--- src/rtl/dallanma_denetleyici.sv ---
// Branch-resolution controller: compares resolved branch outcome with the fetch prediction,
// drives flush/redirect/stall, squashes wrong-path results and keeps saturating statistics.
module dallanma_denetleyici #(
  parameter int SAYAC_GENISLIK  = 16,
  parameter int BOSALTMA_CEVRIM = 2
) (
  input  logic                      clk_g,
  input  logic                      rst_g,
  input  logic                      dallanma_gecerli_g,
  input  logic                      kosulsuz_g,
  input  logic                      dallanma_sonuc_g,
  input  logic [31:0]               hedef_ps_g,
  input  logic [31:0]               buyruk_ps_g,
  input  logic                      tahmin_atla_g,
  input  logic [31:0]               tahmin_ps_g,
  input  logic                      getir_hazir_g,
  output logic                      yonlendir_gecerli_c,
  output logic [31:0]               yonlendir_ps_c,
  output logic                      bosalt_c,
  output logic                      durdur_c,
  output logic                      hizasiz_c,
  output logic                      guncelle_gecerli_c,
  output logic [31:0]               guncelle_ps_c,
  output logic                      guncelle_atla_c,
  output logic [SAYAC_GENISLIK-1:0] dallanma_sayaci_c,
  output logic [SAYAC_GENISLIK-1:0] yanlis_tahmin_sayaci_c
);

  typedef enum logic [1:0] {BOSTA, YONLENDIR, SUSTUR} durum_t;

  localparam int SW = (BOSALTMA_CEVRIM < 2) ? 1 : $clog2(BOSALTMA_CEVRIM + 1);
  localparam logic [SW-1:0] SUSTUR_YUK = SW'(BOSALTMA_CEVRIM);

  function automatic logic [SAYAC_GENISLIK-1:0] doyur_artir(
    input logic [SAYAC_GENISLIK-1:0] x,
    input logic                      en
  );
    if (en && !(&x)) return x + SAYAC_GENISLIK'(1);
    return x;
  endfunction

  durum_t                    r_durum;
  logic [SW-1:0]             r_sustur;
  logic                      r_yon_gecerli;
  logic [31:0]               r_yon_ps;
  logic                      r_bosalt;
  logic                      r_durdur;
  logic                      r_hizasiz;
  logic                      r_gunc_gecerli;
  logic [31:0]               r_gunc_ps;
  logic                      r_gunc_atla;
  logic [SAYAC_GENISLIK-1:0] r_dsay;
  logic [SAYAC_GENISLIK-1:0] r_ysay;

  durum_t                    w_durum_sonraki;
  logic [SW-1:0]             w_sustur_sonraki;
  logic                      w_kabul;
  logic                      w_gercek_atla;
  logic [31:0]               w_ardisik_ps;
  logic [31:0]               w_gercek_ps;
  logic [31:0]               w_tahmin_sonraki;
  logic                      w_yanlis;
  logic                      w_hizasiz;
  logic                      w_yonlendir;
  logic                      w_el_sikisma;

  logic                      w_yon_gecerli_s;
  logic [31:0]               w_yon_ps_s;
  logic                      w_bosalt_s;
  logic                      w_durdur_s;
  logic                      w_hizasiz_s;
  logic                      w_gunc_gecerli_s;
  logic [31:0]               w_gunc_ps_s;
  logic                      w_gunc_atla_s;
  logic [SAYAC_GENISLIK-1:0] w_dsay_s;
  logic [SAYAC_GENISLIK-1:0] w_ysay_s;

  assign w_kabul          = dallanma_gecerli_g && (r_durum == BOSTA);
  assign w_gercek_atla    = kosulsuz_g | dallanma_sonuc_g;
  assign w_ardisik_ps     = buyruk_ps_g + 32'd4;
  assign w_gercek_ps      = w_gercek_atla ? hedef_ps_g : w_ardisik_ps;
  assign w_tahmin_sonraki = tahmin_atla_g ? tahmin_ps_g : w_ardisik_ps;
  assign w_yanlis         = (w_gercek_ps != w_tahmin_sonraki);
  // A taken branch to a misaligned target traps instead of redirecting.
  assign w_hizasiz        = w_gercek_atla && (hedef_ps_g[1:0] != 2'b00);
  assign w_yonlendir      = w_kabul && !w_hizasiz && w_yanlis;
  assign w_el_sikisma     = (r_durum == YONLENDIR) && r_yon_gecerli && getir_hazir_g;

  always_ff @(posedge clk_g or posedge rst_g) begin
    if (rst_g) begin
      r_durum  <= BOSTA;
      r_sustur <= '0;
    end else begin
      r_durum  <= w_durum_sonraki;
      r_sustur <= w_sustur_sonraki;
    end
  end

  always_comb begin
    w_durum_sonraki  = r_durum;
    w_sustur_sonraki = r_sustur;
    case (r_durum)
      BOSTA: begin
        if (w_yonlendir) w_durum_sonraki = YONLENDIR;
      end
      YONLENDIR: begin
        if (w_el_sikisma) begin
          if (BOSALTMA_CEVRIM == 0) begin
            w_durum_sonraki = BOSTA;
          end else begin
            w_durum_sonraki  = SUSTUR;
            w_sustur_sonraki = SUSTUR_YUK;
          end
        end
      end
      SUSTUR: begin
        w_sustur_sonraki = r_sustur - SW'(1);
        if (r_sustur <= SW'(1)) w_durum_sonraki = BOSTA;
      end
      default: w_durum_sonraki = BOSTA;
    endcase
  end

  // Redirect stays asserted (and execute stalled) until fetch takes it.
  always_comb begin
    w_yon_gecerli_s  = w_yonlendir || ((r_durum == YONLENDIR) && !w_el_sikisma);
    w_yon_ps_s       = w_yonlendir ? w_gercek_ps : r_yon_ps;
    w_bosalt_s       = w_yonlendir;
    w_durdur_s       = w_yon_gecerli_s;
    w_hizasiz_s      = w_kabul && w_hizasiz;
    w_gunc_gecerli_s = w_kabul;
    w_gunc_ps_s      = w_kabul ? buyruk_ps_g : r_gunc_ps;
    w_gunc_atla_s    = w_kabul ? w_gercek_atla : r_gunc_atla;
    w_dsay_s         = doyur_artir(r_dsay, w_kabul);
    w_ysay_s         = doyur_artir(r_ysay, w_yonlendir);
  end

  always_ff @(posedge clk_g or posedge rst_g) begin
    if (rst_g) begin
      r_yon_gecerli  <= 1'b0;
      r_yon_ps       <= '0;
      r_bosalt       <= 1'b0;
      r_durdur       <= 1'b0;
      r_hizasiz      <= 1'b0;
      r_gunc_gecerli <= 1'b0;
      r_gunc_ps      <= '0;
      r_gunc_atla    <= 1'b0;
      r_dsay         <= '0;
      r_ysay         <= '0;
    end else begin
      r_yon_gecerli  <= w_yon_gecerli_s;
      r_yon_ps       <= w_yon_ps_s;
      r_bosalt       <= w_bosalt_s;
      r_durdur       <= w_durdur_s;
      r_hizasiz      <= w_hizasiz_s;
      r_gunc_gecerli <= w_gunc_gecerli_s;
      r_gunc_ps      <= w_gunc_ps_s;
      r_gunc_atla    <= w_gunc_atla_s;
      r_dsay         <= w_dsay_s;
      r_ysay         <= w_ysay_s;
    end
  end

  assign yonlendir_gecerli_c    = r_yon_gecerli;
  assign yonlendir_ps_c         = r_yon_ps;
  assign bosalt_c               = r_bosalt;
  assign durdur_c               = r_durdur;
  assign hizasiz_c              = r_hizasiz;
  assign guncelle_gecerli_c     = r_gunc_gecerli;
  assign guncelle_ps_c          = r_gunc_ps;
  assign guncelle_atla_c        = r_gunc_atla;
  assign dallanma_sayaci_c      = r_dsay;
  assign yanlis_tahmin_sayaci_c = r_ysay;

endmodule

--- config.mk ---
export PLATFORM = asap7
export DESIGN_NAME = dallanma_denetleyici
export DESIGN_NICKNAME = d
export VERILOG_FILES = /design/src/rtl/dallanma_denetleyici.sv
export SDC_FILE = /design/constraint.sdc
export NUM_CORES = 1
export LEC_CHECK = 0
export ABC_AREA = 0
export BUFFER_PORTS_ARGS = -buffer_cell BUFx4_ASAP7_75t_R
export CAP_MARGIN = 25
export CORE_MARGIN = 1
export CORE_UTILIZATION = 54
export CORNER = TC
export CTS_CLUSTER_SIZE = 14
export DETAILED_ROUTE_END_ITERATION = 7
export PLACE_DENSITY = 0.8
export SYNTH_ARGS = -nofsm -noshare
export SYNTH_HDL_FRONTEND = slang
export SYNTH_SLANG_ARGS = --single-unit
--- constraint.sdc ---
# times in ps, capacitances in fF
create_clock -name clk_g -period 550 [get_ports clk_g]
set_input_delay 27.5 -clock clk_g [delete_from_list [all_inputs] [get_ports clk_g]]
set_output_delay 27.5 -clock clk_g [all_outputs]
set_load 10 [all_outputs]
==> reports/qor.csv, run 1 <==
metric,value,unit
outcome,completed,
Tcrit/Tclk final,86.70,%
cells after synthesis,935,
CP Capture Type,flip-flop,
"Slew Viols, Final",0,
Post-CTS Resized,0,
total gr overflow,0,
via count,9999,
GP Congestion,0.5716,
endpoints failing setup,0,
nets,1337,
VDD IR max,0.004419,V
H-tree Lvls,3,
Relative slew margins,32.33,%
top post-synthesis cells by area,"DFFASRHQNx1 (33%), XNOR2x2 (5.8%), INVx1 (5.7%)",
clk_skew,6.638,ps
Synth cell types,40,
Vias/cell,7.412,
fmax,2.097,GHz
reg2reg path depth,9,
CP Max Fanout,23,
Clock Sinks,105,
chip height,17.01,µm
CTS Buf Count,9,
Root Driver,BUFx4,
Area growth syn-to-layout,23.92,%
M3 wire len,1.392,mm
"Avg Cell Area, Syn",0.1301,µm²
Critical Path Source Type,input port,
Post-route DRC,0,
vias in the first global route,8938,
Core ar.,222.1,µm²
die area,289.4,µm²
CTS max path bufs,2,
share of cells above drive strength 1,43.34,%
Synth top area share,32.71,%
DR WL M4,371,µm
Iteration-0 DRC Markers,256,
hold buffer count at cts,6,
post-synthesis cell area,121.7,µm²
Routed WL,2.987,mm
Starting Density,54.78,%
synth warn,1,
routed length on M2,1.068,mm
Post-CTS Setup Repair Bufs,0,
Worst Path Required,610,ps
pin count of the biggest net entering global routing,61,
worst-margin pin slew,216.5,ps
num ports,205,
"worst slack, placed",26.24,ps
MaxCap Viol Count,0,
GRT Util Overall,12.34,%
Seq cells post-synth,105,
RSZ-0062 raised after global routing,no,
post-DP HPWL,2.368,mm
Routed Antenna Nets,0,
Final WS setup,73.14,ps
first-pass GRT wire length,4.563,mm
Setup Crit Path Kind,input port to flip-flop,
"CTS clk-pin slew, worst paths",34,ps
placed cells,1321,
post-synthesis sequential area ratio,32.71,%
Skew-Pair Late Insertion Delay,70,ps
final setup TNS,0,ps
Hold Path Class,input port to asynchronous set/reset pin,
Pwr Density,9802,mW/mm²
CTS tree,built,
Final Hold Vio Count,0,
wire length per cell,2.214,µm
Tmin final,476.9,ps
crit path DAT,537,ps
LEAKAGE,0.1139,µW
Layout Cells excl Fill,1349,
port bufs,204,
Die X,17.01,µm
number of diodes,0,
top cell type by total area after synthesis,DFFASRHQNx1,
first-pass iteration count of the detailed router,4,
row count,55,
==> flip-flops by register name, indices dropped and copies added, names as in the netlist, 2 cells and up <==
register / count
dallanma_sayaci_c: 16
guncelle_ps_c: 32
r_durum: 2
r_sustur: 2
yanlis_tahmin_sayaci_c: 16
yonlendir_ps_c: 32
==> placed cells by master (no fill, tap or decap), drive strengths merged <==
| cell type | n |
|---|---|
| AO221 | 11 |
| AOI22 | 4 |
| OR3 | 22 |
| AO31 | 2 |
| AND3 | 30 |
| BUF | 248 |
| AO22 | 5 |
| INV | 165 |
| AO21 | 29 |
| OA31 | 9 |
| DFFASRHQN | 105 |
| CKINVDC | 1 |
| AO32 | 4 |
| NOR2 | 27 |
| OR4 | 14 |
| AND4 | 28 |
| NAND2 | 56 |
| XNOR2 | 44 |
| XOR2 | 25 |
| NAND3 | 5 |
| OAI22 | 24 |
| OR5 | 17 |
| OR2 | 39 |
| OA22 | 9 |
| AO211 | 2 |
| AOI211 | 9 |
| NOR3 | 6 |
| OA33 | 1 |
| OA211 | 42 |
| AND5 | 19 |
| OA21 | 59 |
| AOI221 | 1 |
| AOI21 | 10 |
| OAI21 | 17 |
| TIEHI | 105 |
| AND2 | 45 |
==> synthesized netlist by cell type, drive strengths merged <==
| cell | number |
|---|---|
| OR3 | 22 |
| DFFASRHQN | 105 |
| AO32 | 4 |
| OAI21 | 17 |
| NOR3 | 6 |
| NOR2 | 27 |
| OR5 | 17 |
| TIEHI | 1 |
| OA21 | 59 |
| BUF | 54 |
| OA33 | 1 |
| OAI22 | 24 |
| OA211 | 42 |
| AO211 | 2 |
| AOI21 | 10 |
| XNOR2 | 44 |
| INV | 160 |
| AND2 | 45 |
| OR2 | 39 |
| AOI221 | 1 |
| AO221 | 11 |
| AO22 | 5 |
| AO31 | 2 |
| AOI22 | 4 |
| OA22 | 9 |
| OA31 | 9 |
| AOI211 | 9 |
| XOR2 | 25 |
| NAND3 | 5 |
| AND4 | 28 |
| NAND2 | 56 |
| OR4 | 14 |
| AND5 | 19 |
| AO21 | 29 |
| AND3 | 30 |
==> per-layer routing <==
layer | GRT usage (%) | part of all wire [%] | vias up
M5 | 4.160 | 5.2 | 0
M6 | 0 | 0 | 0
M1 | - | - | 3720
M3 | 23.13 | 47 | 700
M7 | 0 | 0 | -
M2 | 29.44 | 36 | 5439
M4 | 4.180 | 12 | 140
==> metrics by stage <==
step	hold slack, ps	power (µW)	area, µm²	utilization [%]
after global routing	0.7067	1518	150.8	67.88
after detailed placement	57.53	1365	148.1	66.69
after floorplan	38.43	1124	126.2	-
after CTS	0.4036	1481	150.3	67.69
final	2.381	1478	150.8	67.88
after global placement	57.18	1357	148.1	66.69
==> cell type report <==
class | count | area, µm²
fillers | 1259 | 71.34
well taps | 110 | 3.208
clock inverters | 6 | 0.7873
clock buffers | 10 | 0.9914
inverters | 160 | 7.057
multi-input cells | 615 | 70.44
flip-flops and latches | 105 | 39.80
repair buffers | 238 | 23.91
tie cells | 105 | 4.593
==> worst paths after layout <==
kind / slack, ps / end / from
worst min-delay path: 2 / guncelle_ps_c[4] / rst_g
max in group asynchronous: 398 / guncelle_ps_c[30] / rst_g
worst max-delay path: 73 / yonlendir_ps_c[12] / buyruk_ps_g[4]
min in group clk_g: 5 / guncelle_ps_c[16] / buyruk_ps_g[16]
worst max register to register: 87 / yanlis_tahmin_sayaci_c[8] / yanlis_tahmin_sayaci_c[3]
worst min register to register: 55 / yonlendir_ps_c[24] / yonlendir_ps_c[24]
==> critical path, stage by stage <==
cell	delay [ps]
BUFx2	14
BUFx4	27
AND5x2	53
BUFx3	37
AND2x2	35
AO221x1	38
XOR2x2	30
OR5x1	44
OR5x1	46
OR5x1	50
BUFx3	41
NOR2x2	25
BUFx6f	37
OAI22x1	17
==> cells by family (layout without fill, tap and decap cells) <==
group | after synthesis | count (layout) | synth area share, %
other | 1 | 105 | 0.03595
xor gates and xnor gates | 69 | 69 | 9.094
buffers and inverters | 214 | 414 | 9.370
AOI/OAI and AO/OA | 238 | 238 | 24.29
DFF | 105 | 105 | 32.71
and+or+nand+nor | 308 | 308 | 24.50
==> power by group <==
| part | switching (µW) | internal (µW) | leakage (µW) |
|---|---|---|---|
| logic | 581 | 348 | 0.0931 |
| registers | 64.2 | 364 | 0.0188 |
| clock network | 82.4 | 38.4 | 0.00192 |
| total | 728 | 750 | 0.114 |
(Power assumes the default switching activity.)
==> inputs of run 2 (changes only) <==
--- a/config.mk
+++ b/config.mk
@@ -14,6 +14,7 @@
 export CTS_CLUSTER_SIZE = 14
 export DETAILED_ROUTE_END_ITERATION = 7
 export PLACE_DENSITY = 0.8
+export RECOVER_POWER = 50
 export SYNTH_ARGS = -nofsm -noshare
 export SYNTH_HDL_FRONTEND = slang
 export SYNTH_SLANG_ARGS = --single-unit
==> run 2 against run 1 <==
  * The run now ends with max-capacitance violations, max-slew violations unresolved
  * Setup slack worse by 3.8 ps
  * Final cell count unchanged
  * Clock power hardly changed
  * Clock-buffer cell count stayed put
  * Wire length grew 0.44%
  * Critical path type unchanged
==> reports/qor.csv, run 2 (synthesis results as in run 1) <==
metric,value,unit,change
outcome,finished with violations,,
failing checks,"max-capacitance violations, max-slew violations",,
Critical Path Most Common Cell,OR5x1,,
"CTS clk-pin slew, worst paths",32,ps,-2 ps
"Slew Viols, Final",61,,+61
port bufs,204,,unchanged
"Critical Path, Cell by Cell",BUFx2 > BUFx4 > AND5x2 > BUFx3 > AND2x2 > AO221x1 > XOR2x2 > OR5x1 > OR5x1 > OR5x1 > BUFx3 > NOR2x2 > BUFx6f > OAI22x1,,
Post-CTS Setup Repair Bufs,0,,unchanged
row count,55,,unchanged
combinational share of power,62.0,%,-0.9 points
worst-margin pin slew,538.0,ps,+321.5 ps
Max stage delay on crit path,53,ps,about the same
GRT Util Overall,12.34,%,unchanged
CTS Buf Count,9,,unchanged
"commonest non-fill, non-tap cell in the layout",BUFx4,,
Skew-Pair Late Insertion Delay,69,ps,about the same
Relative slew margins,-68.13,%,-100 points
Post-route DRC,0,,unchanged
post-DP HPWL,2.368,mm,unchanged
first-pass GRT wire length,4.563,mm,unchanged
vias in the first global route,8938,,unchanged
fin area,149.4,µm²,-0.95%
chip height,17.01,µm,unchanged
clk_skew,6.238,ps,-0.4000 ps
Setup Crit Path Kind,input port to flip-flop,,
clock share of power,8.3,%,about the same
CP Capture Type,flip-flop,,
die area,289.4,µm²,unchanged
Starting Density,54.78,%,unchanged
H-tree Lvls,3,,unchanged
pin count of the biggest net entering global routing,61,,unchanged
VDD IR max,0.004412,V,-0.14%
"commonest cells after routing, fill and taps aside","BUFx4 (166), INVx1 (158), DFFASRHQNx1 (105), TIEHIx1 (105), BUFx2 (62)",,
Tcrit/Tclk final,87.39,%,+0.69 points
wire length per cell,2.224,µm,+0.44%
area of the multi-input gates,70.44,µm²,unchanged
Vias/cell,7.398,,-0.19%
Worst Path Required,610,ps,about the same
number of diodes,0,,unchanged
Area growth syn-to-layout,22.74,%,
LEAKAGE,0.1111,µW,-2.4%
share of cells above drive strength 1,43.26,%,-0.081 points
Routed WL,3.000,mm,+0.44%
Routed Antenna Nets,0,,unchanged
total gr overflow,0,,unchanged
final setup TNS,0,ps,unchanged
Net Sw Frac,50.30,%,+1.1 points
register area,39.80,µm²,unchanged
Core ar.,222.1,µm²,unchanged
via count,9980,,-0.19%
Hold Path Class,input port to flip-flop,,
fill count,1292,,+2.6%
MaxCap Viol Count,1,,+1
placed cell area,148.1,µm²,unchanged
CTS max path bufs,2,,unchanged
worst hold slack,4.784,ps,+2.403 ps
nets,1337,,unchanged
first-pass iteration count of the detailed router,4,,unchanged
Critical Path Source Type,input port,,
Die X,17.01,µm,unchanged
Clock Sinks,105,,unchanged
endpoints failing setup,0,,unchanged
Pwr Density,9682,mW/mm²,-1.2%
Tmin final,480.7,ps,+3.812 ps
Root Driver,BUFx4,,
CP Max Fanout,23,,unchanged
switching pwr,727.4,µW,about the same
Pint,718.6,µW,-4.2%
RSZ-0062 raised after global routing,no,,
num ports,205,,unchanged
sequential power share,29.6,%,+0.6 points
GP Congestion,0.5716,,unchanged
CTS tree,built,,
Iteration-0 DRC Markers,249,,-2.7%
critical path's slowest cell,AND5x2,,
crit path DAT,540,ps,+4 ps
fmax,2.080,GHz,-0.79%
Final Hold Vio Count,0,,unchanged
==> run 2: metal layers <==
layer  GRT usage, %  wire length, µm
M5            4.160              151
M4            4.180              372
M2            29.44             1072
M3            23.13             1403
M6                0                0
M7                0                0
==> run 2: layout make-up <==
type / instances / share of cell area, %
multi-input cells: 615 / 47.16
flip-flops and latches: 105 / 26.65
repair buffers: 238 / 15.07
inverters: 160 / 4.705
tie cells: 105 / 3.075
well taps: 110 / 2.148
clock buffers: 10 / 0.6638
clock inverters: 6 / 0.5271
==> run 2: repair_timing <==
action,CTS,global route
resized for setup,0,0
hold buffers,6,6
hold endpoints to repair,13,6
==> run 2: path summary, 6_finish.rpt <==
kind | slack (ps) | from | endpoint | cells past startpoint
max | 69 | buyruk_ps_g[4] | yonlendir_ps_c[17] | 14
min | 5 | buyruk_ps_g[6] | guncelle_ps_c[6] | 3
max reg2reg | 89 | yanlis_tahmin_sayaci_c[3] | yanlis_tahmin_sayaci_c[8] | 9
min reg2reg | 55 | yonlendir_ps_c[24] | yonlendir_ps_c[24] | 1
max in group asynchronous | 204 | rst_g | guncelle_ps_c[30] | 4
min in group asynchronous | 99 | rst_g | guncelle_ps_c[4] | 3
==> run 2: power groups by stage <==
stage	registers (µW)	logic [µW]	clock network [µW]
6_report	429	897	121
3_5_place_dp	437	928	0
5_1_grt	436	923	128
4_1_cts	429	931	121
2_1_floorplan	428	696	0
3_3_place_gp	435	922	0
==> run 2: stage by stage <==
step                      setup WS, ps  total power (µW)  util, %  std cells
after global placement           33.60              1357    66.69       1321
final                            69.33              1446    67.24       1349
after floorplan                  70.16              1124        -       1039
after global routing             61.84              1487    67.24       1349
after detailed placement         26.24              1365    66.69       1321
after CTS                        88.01              1481    67.69       1343
==> run 2: critical path, delay by kind of cell <==
kind            cells  cell delay, ps
compound gates      2              57
xor+xnor            1              30
buf+inv             5             155
simple gates        6             254
==> inputs of run 3 (changes only) <==
==> constraint.sdc (replaced) <==
# times in ps, capacitances in fF
create_clock -name clk_g -period 550 [get_ports clk_g]
set_input_delay 55 -clock clk_g [delete_from_list [all_inputs] [get_ports clk_g]]
set_output_delay 55 -clock clk_g [all_outputs]
set_load 10 [all_outputs]
==> run 3 against run 2 <==
  * The flow still finishes with violations (max-capacitance violations, max-slew violations)
  * Global-route usage is 0.12 points lower
  * Non-clock buffer count shrank 7
  * Clock power hardly changed
  * Die area did not move
  * Wire length shrank 1.7%
  * Core utilization down 0.10 points
  * Sequential share of layout area about the same
  * Setup slack improved by 4.8 ps
  * Critical endpoint is now yonlendir_ps_c[31]
  * Highest routed layer unchanged
==> reports/qor.csv, run 3 (synthesis results as in run 1) <==
metric,value,unit,change
RSZ-0062 raised after global routing,no,,
CTS tree,built,,
Buf/Inv on CP,4,,-1
Worst Path Required,610,ps,about the same
Starting Density,54.78,%,unchanged
Routed WL,2.948,mm,-1.7%
H-tree Lvls,3,,unchanged
"Critical Path, Cell by Cell",BUFx4 > AND5x2 > BUFx3 > AND2x2 > AO221x1 > XOR2x2 > OR5x1 > OR5x1 > OR5x1 > BUFx6f > NOR2x2 > BUFx6f > OAI22x1,,
row count,55,,unchanged
Layout Cells excl Fill,1341,,-0.59%
critical path's slowest cell,AND5x2,,
Die X,17.01,µm,unchanged
r2r startpoint,yanlis_tahmin_sayaci_c[3],,
Relative slew margins,-68.35,%,-0.22 points
Final Util,67.13,%,-0.10 points
MaxCap Viol Count,1,,unchanged
hold_sp,getir_hazir_g,,
chip height,17.01,µm,unchanged
Max stage delay on crit path,53,ps,about the same
Post-CTS Resized,0,,unchanged
Final Hold Vio Count,0,,unchanged
Routed Antenna Nets,0,,unchanged
CTS max path bufs,2,,unchanged
endpoints failing setup,0,,unchanged
Critical Path Most Common Cell,OR5x1,,
Skew-Pair Late Insertion Delay,69,ps,about the same
clk_skew,6.503,ps,+0.2651 ps
die area,289.4,µm²,unchanged
total gr overflow,0,,unchanged
CP Launch Point,buyruk_ps_g[6],,
final setup TNS,0,ps,unchanged
VDD IR max,0.003907,V,-11%
vias in the first global route,8967,,+0.32%
GRT Util Overall,12.22,%,-0.12 points
"commonest cells after routing, fill and taps aside","BUFx4 (166), INVx1 (158), DFFASRHQNx1 (105), TIEHIx1 (105), OA21x2 (59)",,
reg2reg setup slack,91,ps,+2 ps
"CTS clk-pin slew, worst paths",34,ps,+2 ps
Root Driver,BUFx4,,
Post-CTS Setup Repair Bufs,0,,unchanged
"Slew Viols, Final",61,,unchanged
placed cells,1326,,+0.38%
Setup Crit Path Kind,input port to flip-flop,,
Vias/cell,7.353,,-0.60%
Clock Sinks,105,,unchanged
CP Capture Type,flip-flop,,
CP top delay family,simple AND/OR/NAND/NOR gates,,
Hold Path Class,input port to flip-flop,,
GP Congestion,0.5828,,+2.0%
Pwr Density,9654,mW/mm²,-0.28%
crit path DAT,536,ps,-5 ps
share of cells above drive strength 1,42.89,%,-0.37 points
failing checks,"max-capacitance violations, max-slew violations",,
Area growth syn-to-layout,22.55,%,
via count,9861,,-1.2%
Critical Path Source Type,input port,,
hold buffer count at cts,0,,-6
CTS Buf Count,9,,unchanged
number of diodes,0,,unchanged
wire length per cell,2.198,µm,-1.1%
fmax,2.101,GHz,+1.0%
num ports,205,,unchanged
"commonest non-fill, non-tap cell in the layout",BUFx4,,
nets,1330,,-0.52%
fill count,1257,,-2.7%
Post-route DRC,0,,unchanged
Tmin final,475.9,ps,-4.812 ps
first-pass GRT wire length,4.544,mm,-0.42%
CP Max Fanout,23,,unchanged
outcome,finished with violations,,
port bufs,204,,unchanged
Iteration-0 DRC Markers,220,,-12%
first-pass iteration count of the detailed router,4,,unchanged
LEAKAGE,0.1118,µW,+0.60%
worst-margin pin slew,538.7,ps,+0.7080 ps
Core ar.,222.1,µm²,unchanged
Tcrit/Tclk final,86.52,%,-0.88 points
pin count of the biggest net entering global routing,61,,unchanged
post-DP HPWL,2.361,mm,-0.32%
run 3: report_power, final:
part	internal, µW	switching [µW]	total, µW	leakage (µW)
Combinational	314	578	892	0.0910
Clock	36.7	81.0	118	0.00186
Sequential	364	65.2	430	0.0188
Total	715	724	1440	0.112
run 3: worst paths after layout:
path | to | cells after the start
setup / recovery | yonlendir_ps_c[31] | 13
hold / removal | r_durum[1] | 2
setup reg to reg | yanlis_tahmin_sayaci_c[8] | 9
hold reg to reg | yonlendir_ps_c[25] | 1
max in group asynchronous | guncelle_ps_c[25] | 3
min in group asynchronous | guncelle_ps_c[4] | 2
run 3: layout make-up:
cell class                      count  area (µm²)  area share (%)
Multi-Input combinational cell    615       70.44           47.23
Sequential cell                   105       39.80           26.69
Timing Repair Buffer              231       22.31           14.96
Inverter                          160       7.028           4.713
Tie cell                          105       4.593           3.080
Tap cell                          110       3.208           2.151
Clock buffer                        9      0.9185          0.6160
Clock inverter                      6      0.8311          0.5573
run 3: metal layers:
metal	wire, µm	vias up	global-route usage [%]
M3	1349	677	22.67
M5	166	0	4.772
M7	0	-	0
M4	359	136	4.345
M2	1072	5343	28.66
M6	0	0	0
M1	-	3705	-
run 3: stage by stage:
step	cell area [µm²]	setup WS, ps	total power (µW)	hold WS (ps)
floorplan	126.2	42.66	1124	55.06
global placement	148.9	10.61	1356	57.22
detailed placement	148.9	5.749	1363	57.70
CTS	150.6	77.84	1477	11.81
global route	149.1	67.13	1481	8.717
finish	149.1	74.14	1440	13.80
